==> src/rtl/wb_queue_if.sv <==
// Bus bundle for wb_queue: producer results, register-file write port, queue
// occupancy and forwarding lookup. master = surrounding pipeline, slave = queue.
interface wb_queue_if #(
   parameter int DEPTH = 4,
   parameter int WIDTH = 32,
   parameter int AW    = 5
);
   localparam int CW = $clog2(DEPTH) + 1;

   logic             mem_valid;
   logic [AW-1:0]    mem_rd;
   logic [WIDTH-1:0] mem_data;
   logic             alu_valid;
   logic [AW-1:0]    alu_rd;
   logic [WIDTH-1:0] alu_data;
   logic             in_ready;
   logic [AW-1:0]    Write_register;
   logic [WIDTH-1:0] Write_data;
   logic             RegWrite;
   logic [CW-1:0]    wbq_count;
   logic [AW-1:0]    rs1;
   logic [AW-1:0]    rs2;
   logic             fwd_hit1;
   logic             fwd_hit2;
   logic [WIDTH-1:0] fwd_data1;
   logic [WIDTH-1:0] fwd_data2;

   modport master (
      output mem_valid, mem_rd, mem_data, alu_valid, alu_rd, alu_data, rs1, rs2,
      input  in_ready, Write_register, Write_data, RegWrite, wbq_count,
             fwd_hit1, fwd_hit2, fwd_data1, fwd_data2
   );

   modport slave (
      input  mem_valid, mem_rd, mem_data, alu_valid, alu_rd, alu_data, rs1, rs2,
      output in_ready, Write_register, Write_data, RegWrite, wbq_count,
             fwd_hit1, fwd_hit2, fwd_data1, fwd_data2
   );
endinterface

==> src/rtl/wb_queue.sv <==
// In-order write-back queue driving a single edge-triggered register-file port.
// Define WBQ_FWD_EN to build the forwarding lookup over pending writes.
module wb_queue #(
   parameter int DEPTH = 4,
   parameter int WIDTH = 32,
   parameter int AW    = 5
) (
   input logic        clk,
   input logic        rst,
   wb_queue_if.slave  bus
);
   localparam int PW = $clog2(DEPTH);
   localparam int CW = PW + 1;

   typedef enum logic {ISSUE, GAP} state_t;

   state_t           state_reg;
   logic [AW-1:0]    rd_q   [DEPTH];
   logic [WIDTH-1:0] data_q [DEPTH];
   logic [PW-1:0]    head_reg;
   logic [PW-1:0]    tail_reg;
   logic [CW-1:0]    count_reg;
   logic [AW-1:0]    wreg_reg;
   logic [WIDTH-1:0] wdata_reg;
   logic             regwrite_reg;

   logic             in_ready;
   logic             mem_acc;
   logic             alu_acc;
   logic             pop;
   logic [1:0]       enq_n;
   logic [PW-1:0]    alu_ptr;
   logic [PW-1:0]    tail_next;
   logic [CW-1:0]    count_next;

   // Readiness looks only at the current count so it never depends on *_valid.
   assign in_ready   = (count_reg <= CW'(DEPTH - 2));
   assign mem_acc    = in_ready & bus.mem_valid;
   assign alu_acc    = in_ready & bus.alu_valid;
   assign enq_n      = {1'b0, mem_acc} + {1'b0, alu_acc};
   assign alu_ptr    = tail_reg + PW'(mem_acc);
   assign tail_next  = tail_reg + PW'(enq_n);
   assign pop        = (state_reg == ISSUE) && (count_reg != '0);
   assign count_next = count_reg + CW'(enq_n) - CW'(pop);

   // mem lands at the tail, alu right behind it, so mem is older on a tie.
   always_ff @(posedge clk) begin
      if (mem_acc) begin
         rd_q[tail_reg]   <= bus.mem_rd;
         data_q[tail_reg] <= bus.mem_data;
      end
      if (alu_acc) begin
         rd_q[alu_ptr]   <= bus.alu_rd;
         data_q[alu_ptr] <= bus.alu_data;
      end
   end

   always_ff @(posedge clk) begin
      if (rst) begin
         state_reg    <= ISSUE;
         head_reg     <= '0;
         tail_reg     <= '0;
         count_reg    <= '0;
         wreg_reg     <= '0;
         wdata_reg    <= '0;
         regwrite_reg <= 1'b0;
      end else begin
         tail_reg  <= tail_next;
         count_reg <= count_next;
         case (state_reg)
            ISSUE: begin
               if (pop) begin
                  wreg_reg     <= rd_q[head_reg];
                  wdata_reg    <= data_q[head_reg];
                  regwrite_reg <= 1'b1;
                  head_reg     <= head_reg + PW'(1);
                  state_reg    <= GAP;
               end else begin
                  regwrite_reg <= 1'b0;
               end
            end
            // The register file is edge-triggered: force a low cycle after each write.
            GAP: begin
               regwrite_reg <= 1'b0;
               state_reg    <= ISSUE;
            end
            default: begin
               regwrite_reg <= 1'b0;
               state_reg    <= ISSUE;
            end
         endcase
      end
   end

   assign bus.in_ready       = in_ready;
   assign bus.wbq_count      = count_reg;
   assign bus.Write_register = wreg_reg;
   assign bus.Write_data     = wdata_reg;
   assign bus.RegWrite       = regwrite_reg;

`ifdef WBQ_FWD_EN
   logic [DEPTH-1:0] match1;
   logic [DEPTH-1:0] match2;
   logic [WIDTH-1:0] ord_data [DEPTH];
   logic             hit1;
   logic             hit2;
   logic [WIDTH-1:0] fdata1;
   logic [WIDTH-1:0] fdata2;

   // Entries re-indexed by age: slot gi is gi places behind the head.
   generate
      for (genvar gi = 0; gi < DEPTH; gi++) begin : g_ent
         logic [PW-1:0] idx;
         logic          live;
         assign idx          = head_reg + PW'(gi);
         assign live         = (CW'(gi) < count_reg);
         assign match1[gi]   = live && (rd_q[idx] == bus.rs1);
         assign match2[gi]   = live && (rd_q[idx] == bus.rs2);
         assign ord_data[gi] = data_q[idx];
      end
   endgenerate

   // The entry on the outputs is the oldest; later queue slots override it.
   always_comb begin
      hit1   = regwrite_reg && (wreg_reg == bus.rs1);
      hit2   = regwrite_reg && (wreg_reg == bus.rs2);
      fdata1 = hit1 ? wdata_reg : '0;
      fdata2 = hit2 ? wdata_reg : '0;
      for (int i = 0; i < DEPTH; i++) begin
         if (match1[i]) begin
            hit1   = 1'b1;
            fdata1 = ord_data[i];
         end
         if (match2[i]) begin
            hit2   = 1'b1;
            fdata2 = ord_data[i];
         end
      end
   end

   assign bus.fwd_hit1  = hit1;
   assign bus.fwd_hit2  = hit2;
   assign bus.fwd_data1 = fdata1;
   assign bus.fwd_data2 = fdata2;
`else
   logic unused_rs;
   assign unused_rs     = ^{bus.rs1, bus.rs2};
   assign bus.fwd_hit1  = 1'b0;
   assign bus.fwd_hit2  = 1'b0;
   assign bus.fwd_data1 = '0;
   assign bus.fwd_data2 = '0;
`endif
endmodule

==> src/flat_wrapper.sv <==
// flat-port wrapper written by rule: the top's interface ports become plain ports
module wb_queue_flat 
#(
   parameter int DEPTH = 4,
   parameter int WIDTH = 32,
   parameter int AW    = 5
)
  (clk, rst, bus_mem_valid, bus_mem_rd, bus_mem_data, bus_alu_valid, bus_alu_rd, bus_alu_data, bus_rs1, bus_rs2, bus_in_ready, bus_Write_register, bus_Write_data, bus_RegWrite, bus_wbq_count, bus_fwd_hit1, bus_fwd_hit2, bus_fwd_data1, bus_fwd_data2);
  wb_queue_if #(.DEPTH(DEPTH), .WIDTH(WIDTH), .AW(AW)) bus_i ();
  input logic clk;
  input logic rst;
  input wire logic [$bits(bus_i.mem_valid)-1:0] bus_mem_valid;
  input wire logic [$bits(bus_i.mem_rd)-1:0] bus_mem_rd;
  input wire logic [$bits(bus_i.mem_data)-1:0] bus_mem_data;
  input wire logic [$bits(bus_i.alu_valid)-1:0] bus_alu_valid;
  input wire logic [$bits(bus_i.alu_rd)-1:0] bus_alu_rd;
  input wire logic [$bits(bus_i.alu_data)-1:0] bus_alu_data;
  input wire logic [$bits(bus_i.rs1)-1:0] bus_rs1;
  input wire logic [$bits(bus_i.rs2)-1:0] bus_rs2;
  output wire logic [$bits(bus_i.in_ready)-1:0] bus_in_ready;
  output wire logic [$bits(bus_i.Write_register)-1:0] bus_Write_register;
  output wire logic [$bits(bus_i.Write_data)-1:0] bus_Write_data;
  output wire logic [$bits(bus_i.RegWrite)-1:0] bus_RegWrite;
  output wire logic [$bits(bus_i.wbq_count)-1:0] bus_wbq_count;
  output wire logic [$bits(bus_i.fwd_hit1)-1:0] bus_fwd_hit1;
  output wire logic [$bits(bus_i.fwd_hit2)-1:0] bus_fwd_hit2;
  output wire logic [$bits(bus_i.fwd_data1)-1:0] bus_fwd_data1;
  output wire logic [$bits(bus_i.fwd_data2)-1:0] bus_fwd_data2;
  assign bus_i.mem_valid = bus_mem_valid;
  assign bus_i.mem_rd = bus_mem_rd;
  assign bus_i.mem_data = bus_mem_data;
  assign bus_i.alu_valid = bus_alu_valid;
  assign bus_i.alu_rd = bus_alu_rd;
  assign bus_i.alu_data = bus_alu_data;
  assign bus_i.rs1 = bus_rs1;
  assign bus_i.rs2 = bus_rs2;
  assign bus_in_ready = bus_i.in_ready;
  assign bus_Write_register = bus_i.Write_register;
  assign bus_Write_data = bus_i.Write_data;
  assign bus_RegWrite = bus_i.RegWrite;
  assign bus_wbq_count = bus_i.wbq_count;
  assign bus_fwd_hit1 = bus_i.fwd_hit1;
  assign bus_fwd_hit2 = bus_i.fwd_hit2;
  assign bus_fwd_data1 = bus_i.fwd_data1;
  assign bus_fwd_data2 = bus_i.fwd_data2;
  wb_queue #(.DEPTH(DEPTH), .WIDTH(WIDTH), .AW(AW)) u_core (.clk(clk), .rst(rst), .bus(bus_i));
endmodule
==> config.mk <==
export PLATFORM = asap7
export DESIGN_NAME = wb_queue_flat
export DESIGN_NICKNAME = d
export VERILOG_FILES = /design/src/rtl/wb_queue_if.sv /design/src/rtl/wb_queue.sv /design/src/flat_wrapper.sv
export SDC_FILE = /design/constraint.sdc
export NUM_CORES = 1
export LEC_CHECK = 0
export ABC_AREA = 0
export BUFFER_PORTS_ARGS = -buffer_cell BUFx2_ASAP7_75t_R
export CAP_MARGIN = 15
export CORE_MARGIN = 1
export CORE_UTILIZATION = 29
export CORNER = TC
export CTS_BUF_LIST = BUFx16f_ASAP7_75t_R
export DETAILED_ROUTE_END_ITERATION = 6
export GPL_TIMING_DRIVEN = 0
export SYNTH_ARGS = -nofsm -noshare
export SYNTH_HDL_FRONTEND = slang
export SYNTH_SLANG_ARGS = --single-unit
==> constraint.sdc <==
# times in ps, capacitances in fF
create_clock -name clk -period 625 [get_ports clk]
set_input_delay 125 -clock clk [delete_from_list [all_inputs] [get_ports clk]]
set_output_delay 125 -clock clk [all_outputs]
set_load 0.5 [all_outputs]
==> asap7_excerpts/config.mk <==
# Some lines of asap7/config.mk
# The design's config.mk overrides what is set with ?=.
export DONT_USE_CELLS          = *x1p*_ASAP7* *xp*_ASAP7*
export DONT_USE_CELLS          += SDF* ICG*
export MIN_ROUTING_LAYER       ?= M2
export MIN_CLK_ROUTING_LAYER   ?= M4
export MAX_ROUTING_LAYER       ?= M7
==> asap7_excerpts/tech.lef <==
# Some lines of asap7/lef/asap7_tech_1x_201209.lef
LAYER M2
  TYPE ROUTING ;
  DIRECTION HORIZONTAL ;
  WIDTH 0.018 ;
  PITCH 0.045 0.036 ;
END M2
LAYER M3
  TYPE ROUTING ;
  DIRECTION VERTICAL ;
  PITCH 0.036 ;
  WIDTH 0.018 ;
END M3
LAYER M4
  TYPE ROUTING ;
  DIRECTION HORIZONTAL ;
  PITCH 0.048 ;
  WIDTH 0.024 ;
END M4
LAYER M5
  TYPE ROUTING ;
  DIRECTION VERTICAL ;
  PITCH 0.048 ;
  WIDTH 0.024 ;
END M5
LAYER M6
  TYPE ROUTING ;
  DIRECTION HORIZONTAL ;
  PITCH 0.064 ;
  WIDTH 0.032 ;
END M6
LAYER M7
  TYPE ROUTING ;
  DIRECTION VERTICAL ;
  PITCH 0.064 ;
  WIDTH 0.032 ;
  TYPE ROUTING ;
  DIRECTION VERTICAL ;
END M7
# Some lines of asap7/lef/asap7sc7p5t_28_R_1x_220121a.lef
SITE asap7sc7p5t
  CLASS CORE ;
  SIZE 0.054 BY 0.270 ;
END asap7sc7p5t
==> asap7_excerpts/setRC.tcl <==
# Some lines of asap7/setRC.tcl
# Resistance in kohm and capacitance in fF, per um of wire. Final timing uses extracted values instead.
set_layer_rc -layer M2 -resistance 4.62311E-02 -capacitance 1.84542E-01
set_layer_rc -layer M3 -resistance 3.63251E-02 -capacitance 1.53955E-01
set_layer_rc -layer M4 -resistance 2.03083E-02 -capacitance 1.89434E-01
set_layer_rc -layer M5 -resistance 1.93005E-02 -capacitance 1.71593E-01
set_layer_rc -layer M6 -resistance 1.18619E-02 -capacitance 1.76146E-01
set_layer_rc -layer M7 -resistance 1.25311E-02 -capacitance 1.47030E-01
set_wire_rc -signal -resistance 3.23151E-02 -capacitance 1.73323E-01
set_wire_rc -clock -resistance 5.13971E-02 -capacitance 1.44549E-01
==> asap7_excerpts/cells.lib <==
/* Parts of the Liberty data used for synthesis and timing (excerpt, values as in the source).
   Cells: for some kinds of gate, the type with the most instances after synthesis. Some cells of
   the worst setup path after layout are included. Some of that path's arcs have their delay table,
   with only the index points near the path's slews and loads. Of an arc's conditions, only those
   that set its delay on the path are kept. Units and nominal conditions, the same in each file, are
   given once. Other cells, attributes and tables are omitted. */
/* asap7/lib/NLDM/asap7sc7p5t_AO_RVT_TT_nldm_211120.lib.gz */
library (asap7sc7p5t_AO_RVT_TT_nldm_211120) {
  delay_model : table_lookup;
  capacitive_load_unit (1,ff);
  leakage_power_unit : "1pW";
  time_unit : "1ps";
  voltage_unit : "1V";
  input_threshold_pct_fall : 50;
  input_threshold_pct_rise : 50;
  nom_temperature : 25;
  nom_voltage : 0.7;
  output_threshold_pct_fall : 50;
  output_threshold_pct_rise : 50;
  slew_lower_threshold_pct_fall : 10;
  slew_lower_threshold_pct_rise : 10;
  slew_upper_threshold_pct_fall : 90;
  slew_upper_threshold_pct_rise : 90;
  operating_conditions (PVT_0P7V_25C) {
    process : 1;
    temperature : 25;
    voltage : 0.7;
  }
  lu_table_template (delay_template_7x7_x1) {
    variable_1 : input_net_transition;
    variable_2 : total_output_net_capacitance;
  }
  cell (AO21x2_ASAP7_75t_R) {
    area : 0.10206;
    pin (Y) {
      direction : output;
      function : "(A1 * A2) + (B)";
      timing () {
        related_pin : "B";
        timing_sense : positive_unate;
        timing_type : combinational;
        when : "(!A1 * A2)";
        cell_fall (delay_template_7x7_x1) {
          index_1 ("10, 20, 40");
          index_2 ("2.88, 5.76");
          values ( \
            "30.1124, 35.8648", \
            "32.6963, 38.4512", \
            "37.5864, 43.2999" \
          );
        }
      }
    }
    pin (A1) {
      direction : input;
      capacitance : 0.556339;
    }
    pin (A2) {
      direction : input;
      capacitance : 0.5718;
    }
    pin (B) {
      direction : input;
      capacitance : 0.572446;
    }
  }
}
/* asap7/lib/NLDM/asap7sc7p5t_INVBUF_RVT_TT_nldm_220122.lib.gz */
library (asap7sc7p5t_INVBUF_RVT_TT_nldm_211120) {
  lu_table_template (delay_template_7x7_x1) {
    variable_1 : input_net_transition;
    variable_2 : total_output_net_capacitance;
  }
  cell (BUFx2_ASAP7_75t_R) {
    area : 0.0729;
    leakage_power () {
      value : 136.426;
    }
    pin (Y) {
      direction : output;
      function : "A";
      timing () {
        related_pin : "A";
        timing_sense : positive_unate;
        timing_type : combinational;
        cell_rise (delay_template_7x7_x1) {
          index_1 ("5, 10, 20, 40, 80");
          index_2 ("1.44, 2.88, 5.76, 11.52, 23.04");
          values ( \
            "17.1391, 20.4947, 26.5415, 38.1179, 60.9729", \
            "18.9382, 22.2233, 28.3809, 39.8884, 62.7182", \
            "22.2077, 25.515, 31.5351, 43.0399, 65.9169", \
            "27.6291, 31.04, 37.1229, 48.6769, 71.4952", \
            "34.9755, 38.488, 44.615, 56.2311, 79.1033" \
          );
        }
      }
    }
    pin (A) {
      direction : input;
      capacitance : 0.534279;
    }
  }
  cell (INVx1_ASAP7_75t_R) {
    area : 0.04374;
    leakage_power () {
      value : 51.1588;
    }
    pin (Y) {
      direction : output;
      function : "!A";
    }
    pin (A) {
      direction : input;
      capacitance : 0.619928;
    }
  }
  cell (INVx2_ASAP7_75t_R) {
    area : 0.05832;
    pin (Y) {
      direction : output;
      function : "!A";
      timing () {
        related_pin : "A";
        timing_sense : negative_unate;
        timing_type : combinational;
        cell_fall (delay_template_7x7_x1) {
          index_1 ("40, 80, 160");
          index_2 ("1.44, 2.88");
          values ( \
            "12.5998, 17.2747", \
            "16.4394, 22.9061", \
            "21.1929, 30.1373" \
          );
        }
      }
    }
    pin (A) {
      direction : input;
      capacitance : 1.19281;
    }
  }
}
/* asap7/lib/NLDM/asap7sc7p5t_SEQ_RVT_TT_nldm_220123.lib */
library (asap7sc7p5t_SEQ_RVT_TT_nldm_220123) {
  lu_table_template (delay_template_7x7) {
    variable_1 : input_net_transition;
    variable_2 : total_output_net_capacitance;
  }
  cell (DFFHQNx1_ASAP7_75t_R) {
    area : 0.2916;
    leakage_power () {
      value : 229.737;
    }
    pin (QN) {
      direction : output;
      function : "IQN";
      timing () {
        related_pin : "CLK";
        timing_sense : non_unate;
        timing_type : rising_edge;
        cell_rise (delay_template_7x7) {
          index_1 ("10, 20");
          index_2 ("2.88, 5.76");
          values ( \
            "61.4278, 74.7336", \
            "64.6866, 77.9935" \
          );
        }
      }
    }
    pin (CLK) {
      direction : input;
      capacitance : 0.474736;
    }
    pin (D) {
      direction : input;
      capacitance : 0.558822;
    }
    ff (IQN,IQNN) {
      clocked_on : "CLK";
      next_state : "!D";
    }
  }
}
### Word-level counts from Yosys, hierarchy flattened

Memory sizes are Yosys's and may differ from the RTL's. A register that Yosys moved wholly into a read port is not among the register bits.
Index checks and enable logic that the tools add are counted.

| operators by class | value |
|---|---|
| muxes and demuxes | 6 |
| bitwise logic cells | 3 |
| order comparisons | 1 |
| reduce and logical (&&, ||, !) cells | 3 |
| add/sub/neg operators | 6 |

Operator list:

| kind | count |
|---|---|
| $mux W1 | 5 |
| $add A3 B2 Y3 | 1 |
| $le A3 B2 Y1 const B | 1 |
| $reduce_bool A3 Y1 | 1 |
| $sub A3 B1 Y3 | 1 |
| $add A1 B1 Y2 | 1 |
| $add A2 B1 Y2 | 1 |
| $add A2 B1 Y2 const B | 1 |
| $add A2 B2 Y2 | 1 |
| $and A1 B1 Y1 | 2 |
| $pmux W1 S2 | 1 |
| $reduce_and A2 Y1 | 1 |
| $logic_and A1 B1 Y1 | 1 |
| $not A1 Y1 | 1 |

| word-level totals | value |
|---|---|
| memory bits (writable) | 148 |
| input port bits | 88 |
| bits in registers | 8 |
| memories | 2 |
| output and inout bits | 108 |

Memory list:

| name | depth | bits a word | rd ports | clocked after Yosys merged registers in | wr ports | line | source |
|---|---|---|---|---|---|---|---|
| u_core.data_q | 4 | 32 | 1 | 1 | 2 | wb_queue.sv:19 | `logic [WIDTH-1:0] data_q [DEPTH];` |
| u_core.rd_q | 4 | 5 | 1 | 1 | 2 | wb_queue.sv:18 | `logic [AW-1:0] rd_q [DEPTH];` |

### Depth between registers and ports, before layout

| depth | value |
|---|---|
| depth after elaboration | 5 |
| gate-level depth with buffers | 9 |

### Worst setup path after synthesis

Ideal clock, no wire load.

| timing | value |
|---|---|
| path kind | input to register |
| from | input port bus_mem_valid |
| to | memory u_core.data_q[0][0] |
| setup time | 6.5 ps |
| slack | 277.8 ps |
| buffers on the path | 2 |
| data arrival time | 340.7 ps |
| stages | 6 |
| cell sequence | BUFx3 INVx1 AND4x1 AOI211x1 BUFx6f AO221x2 |

RTL lines:

| what | line | source |
|---|---|---|
| start: declaration | flat_wrapper.sv:12 | `input wire logic [$bits(bus_i.mem_valid)-1:0] bus_mem_valid;` |
| end: declaration | wb_queue.sv:19 |  |

### Worst setup path in the final report

| timing | value |
|---|---|
| from | register u_core.count_reg[2], in the netlist u_core.bus.wbq_count[2] |
| to | output port bus_in_ready |

| between the ends | value |
|---|---|
| longest elaborated chain between the ends | 1 |

RTL lines:

| what | line | source |
|---|---|---|
| start: declaration | wb_queue.sv:22 | `logic [CW-1:0] count_reg;` |
| start signal: assignment | wb_queue.sv:69 | `count_reg <= count_next;` |
| $le A3 B2 Y1 | wb_queue.sv:37 | `assign in_ready = (count_reg <= CW'(DEPTH - 2));` |
| end: declaration | flat_wrapper.sv:20 | `output wire logic [$bits(bus_i.in_ready)-1:0] bus_in_ready;` |

No other way between the ends.

### Cells and area after synthesis, for the excerpt's cell types

Instances and area:

| cell | count | area of all instances (sq um) |
|---|---|---|
| INVx1 | 249 | 10.891 |
| DFFHQNx1 | 193 | 56.279 |
| BUFx2 | 162 | 11.810 |
| AO21x2 | 1 | 0.102 |
| INVx2 | 1 | 0.058 |
| other types (29) | 688 | 79.038 |
| all cells | 1294 | 158.178 |

### Cell delays on the worst setup path of the routed design

Loads are pin plus wire capacitance. Wire resistance can move a delay away from a plain table lookup.

| launch | value |
|---|---|
| path kind | register to output |
| clock arrival at the launching flip-flop | 64.4 ps |

Arcs:

| cell | arc | transitions | wire delay to the input (ps) | input slew (ps) | fanout | output load (fF) | arc delay (ps) |
|---|---|---|---|---|---|---|---|
| DFFHQNx1 | CLK to QN | rise to rise | 0.0 | 15.5 | 5 | 5.44 | 74.9 |
| INVx2 | A to Y | rise to fall | 0.2 | 59.8 | 3 | 1.77 | 15.7 |
| AO21x2 | B to Y | fall to fall | 0.1 | 18.4 | 3 | 4.37 | 34.8 |
| INVx4 | A to Y | fall to rise | 0.8 | 22.5 | 5 | 5.01 | 14.4 |
| BUFx6f | A to Y | rise to rise | 0.3 | 17.4 | 10 | 9.08 | 22.9 |
| BUFx2 | A to Y | rise to rise | 2.2 | 20.0 | 10 | 7.21 | 33.5 |
| BUFx2 | A to Y | rise to rise | 2.2 | 37.9 | 1 | 1.09 | 26.2 |

| end of the path | value |
|---|---|
| data arrival time | 292.7 ps |
| required time | 500.0 ps |
| slack | 207.3 ps |

==> flow_summary.toml <==
[run_status]
outcome = "completed"

[synth]
synth-async-reset-ratio = 0
yosysWarnings = 1
synth.avg_cell_area_um2 = 0.122
syn_area_um2 = 158
postSynthCellCount = 1294
ys_seq_area_frac = 0.356
synthFlopType = "DFFHQNx1"
synth_seq_cells = 193
synth_cell_type_count = 34

[critical_path]
slowest_delay_ps = 75
crit_arrival_ps = 293
r2r_slack_ps = 257
cp_slowest_cell = "DFFHQNx1"
worstPathMaxFanout = 10
worstPathCellList = "INVx2 -> AO21x2 -> INVx4 -> BUFx6f -> BUFx2 -> BUFx2"
rr_worst_depth = 7
critPathMostFrequentCell = "BUFx2"
required_ps = 500
start_kind = "register"
rr_endpoint = "u_core.data_q[0][9]"
endpoint_kind = "output port"
r2r-start = "u_core.bus.wbq_count[2]"
crit_type = "reg2out"
startpoint = "u_core.bus.wbq_count[2]"

[timing]
min_period_over_period = 0.668
tns_ps = 0
worstMarginPinSlew_ps = 205
slew_violations = 0
hold_viol = 0
period_needed_ps = 418
fmaxAchievable_mhz = 2390
fin_skew_ps = 7.43
setup_viol = 0
slew_headroom = 0.361
grt_setup_unrepaired = "no"

[place]
io_buffers = 119
gp_congestion = 0.591
dp_hpwl_um = 3620
dp.cells = 1650

[global_routing]
grt_max_degree = 18
grt_pass1_vias = 11685
overflow = 0
grt_pass1_wl_um = 7240
grt_usage = 0.0948

[clock_network]
clock_path_buffers = 2
cts_hold_buffers = 0
cts_resized = 0
cts_tree = "built"
cts_root_buf = "BUFx16f"
htree_levels = 4
worstSkewPairLatency_ps = 64
clk_pin_slew_worst_paths_ps = 16
clock_sinks = 193
postCtsSetupBuffers = 0
cts_buffers = 17

[route]
vias_per_cell = 7.77
dr.pass1.iters = 4
first_iter_violations = 384
via_count = 13071
postRouteAntennaNets = 0
wl_m3_um = 2440
drt_wl_total_um = 5150
wl_m2_um = 1890
drcViolationCount = 0
wl_m4_um = 604
drt-wirelength-per-cell_um = 3.06

[finish]
layout-drive-gt1-share = 0.445
final_common_cell = "BUFx2"
final_cell_mix = "BUFx2, INVx1, DFFHQNx1"
finalNonFillerCells = 1682
largest-register = "u_core.data_q"
num-nets-final = 1585
n_antenna_cell = 0
syn_to_final_growth_pct = 15.4
largest_register_ffs = 128

[worst_hold_path]
min_path_type = "reg2reg"
hp-start = "u_core.data_q[1][12]"
min_delay_worst_endpoint = "u_core.data_q[1][12]"
worstHoldPathCells = 1

[floorplanning]
die_area_um2 = 643
die_x_um = 25.4
core_um2 = 542
initial_core_util = 0.292
die_y_um = 25.4
io_pins = 196
row_count = 86

[power_and_ir_drop]
p_total_mw = 2.20
powerDensity_mw_per_mm2 = 12000
vdd_drop_max_v = 0.00418
p_leak_nw = 154

[run]
cap_violations = 0
==> per-stage QoR <==
step,util,instance area (um^2),worst slack (ps),hold slack (ps)
4_1_cts,0.337,183,209,61.1
3_5_place_dp,0.323,175,192,60.4
2_1_floorplan,-,161,278,58.3
6_report,0.337,183,207,60.7
5_1_grt,0.337,183,201,63.1
3_3_place_gp,0.323,175,191,60.5
==> layout make-up <==
class | instances | area (um^2)
repair buffers | 119 | 8.68
tie cells | 66 | 2.89
well taps | 172 | 5.02
clock buffers | 19 | 6.09
inverters | 253 | 11.3
fillers | 2623 | 359
multi-input cells | 663 | 76.2
plain buffers | 184 | 14.4
clock inverters | 13 | 1.81
flip-flops and latches | 193 | 56.3
==> metal layers <==
layer | vias to the layer above | global-route usage | part of all wire
M4 | 215 | 0.0331 | 0.12
M3 | 1109 | 0.188 | 0.47
M6 | 0 | 0 | 0
M7 | - | 0 | 0
M1 | 4751 | - | -
M2 | 6996 | 0.211 | 0.37
M5 | 0 | 0.0292 | 0.043
==> worst max-delay path, delay by kind of cell (launching register included) <==
kind,cells,cell delay (ps)
flops,1,75
buf+inv,5,113
compound gates,1,35
==> cells in the mapped netlist (4+ instances only) <==
| library cell | number | share of area |
|---|---|---|
| AND2x2 | 99 | 0.055 |
| AO221x1 | 23 | 0.021 |
| DFFHQNx1 | 193 | 0.36 |
| AO221x2 | 51 | 0.052 |
| BUFx6f | 8 | 0.0074 |
| AND3x1 | 42 | 0.023 |
| AND5x1 | 37 | 0.027 |
| BUFx3 | 13 | 0.0072 |
| OR5x1 | 37 | 0.027 |
| OA21x2 | 78 | 0.050 |
| AOI221x1 | 38 | 0.049 |
| AO21x1 | 6 | 0.0033 |
| OR3x1 | 20 | 0.011 |
| AND4x1 | 5 | 0.0032 |
| AOI21x1 | 38 | 0.028 |
| OA211x2 | 94 | 0.069 |
| BUFx2 | 162 | 0.075 |
| XNOR2x2 | 4 | 0.0041 |
| INVx1 | 249 | 0.069 |
| NAND2x1 | 76 | 0.042 |
==> report_power, final <==
part / switching (mW) / total, mW / internal [mW] / leakage [nW]
clock network: 0.168 / 0.386 / 0.218 / 11.1
registers: 0.0945 / 0.802 / 0.708 / 44.1
logic: 0.516 / 1.01 / 0.494 / 99.3
==> cell families after synthesis <==
kind of cell | count (synthesis) | synth area share
flip-flops | 193 | 0.356
buffers and inverters | 437 | 0.162
XOR/XNOR | 6 | 0.00608
AO/OA/AOI/OAI | 332 | 0.277
other | 1 | 0.000277
AND/OR/NAND/NOR | 323 | 0.198
adder cells (fa/ha/maj) | 2 | 0.00166
==> worst max-delay path by stage <==
stage | endpoint | slack [ps] | cells past startpoint
6_report | bus_in_ready | 207 | 6
4_1_cts | bus_in_ready | 209 | 7
3_5_place_dp | u_core.data_q[0][30] | 192 | 7
3_3_place_gp | u_core.data_q[0][3] | 191 | 7
5_1_grt | bus_in_ready | 201 | 6
2_1_floorplan | u_core.data_q[0][0] | 278 | 6
Note: power is estimated with default switching activity, not from simulation.
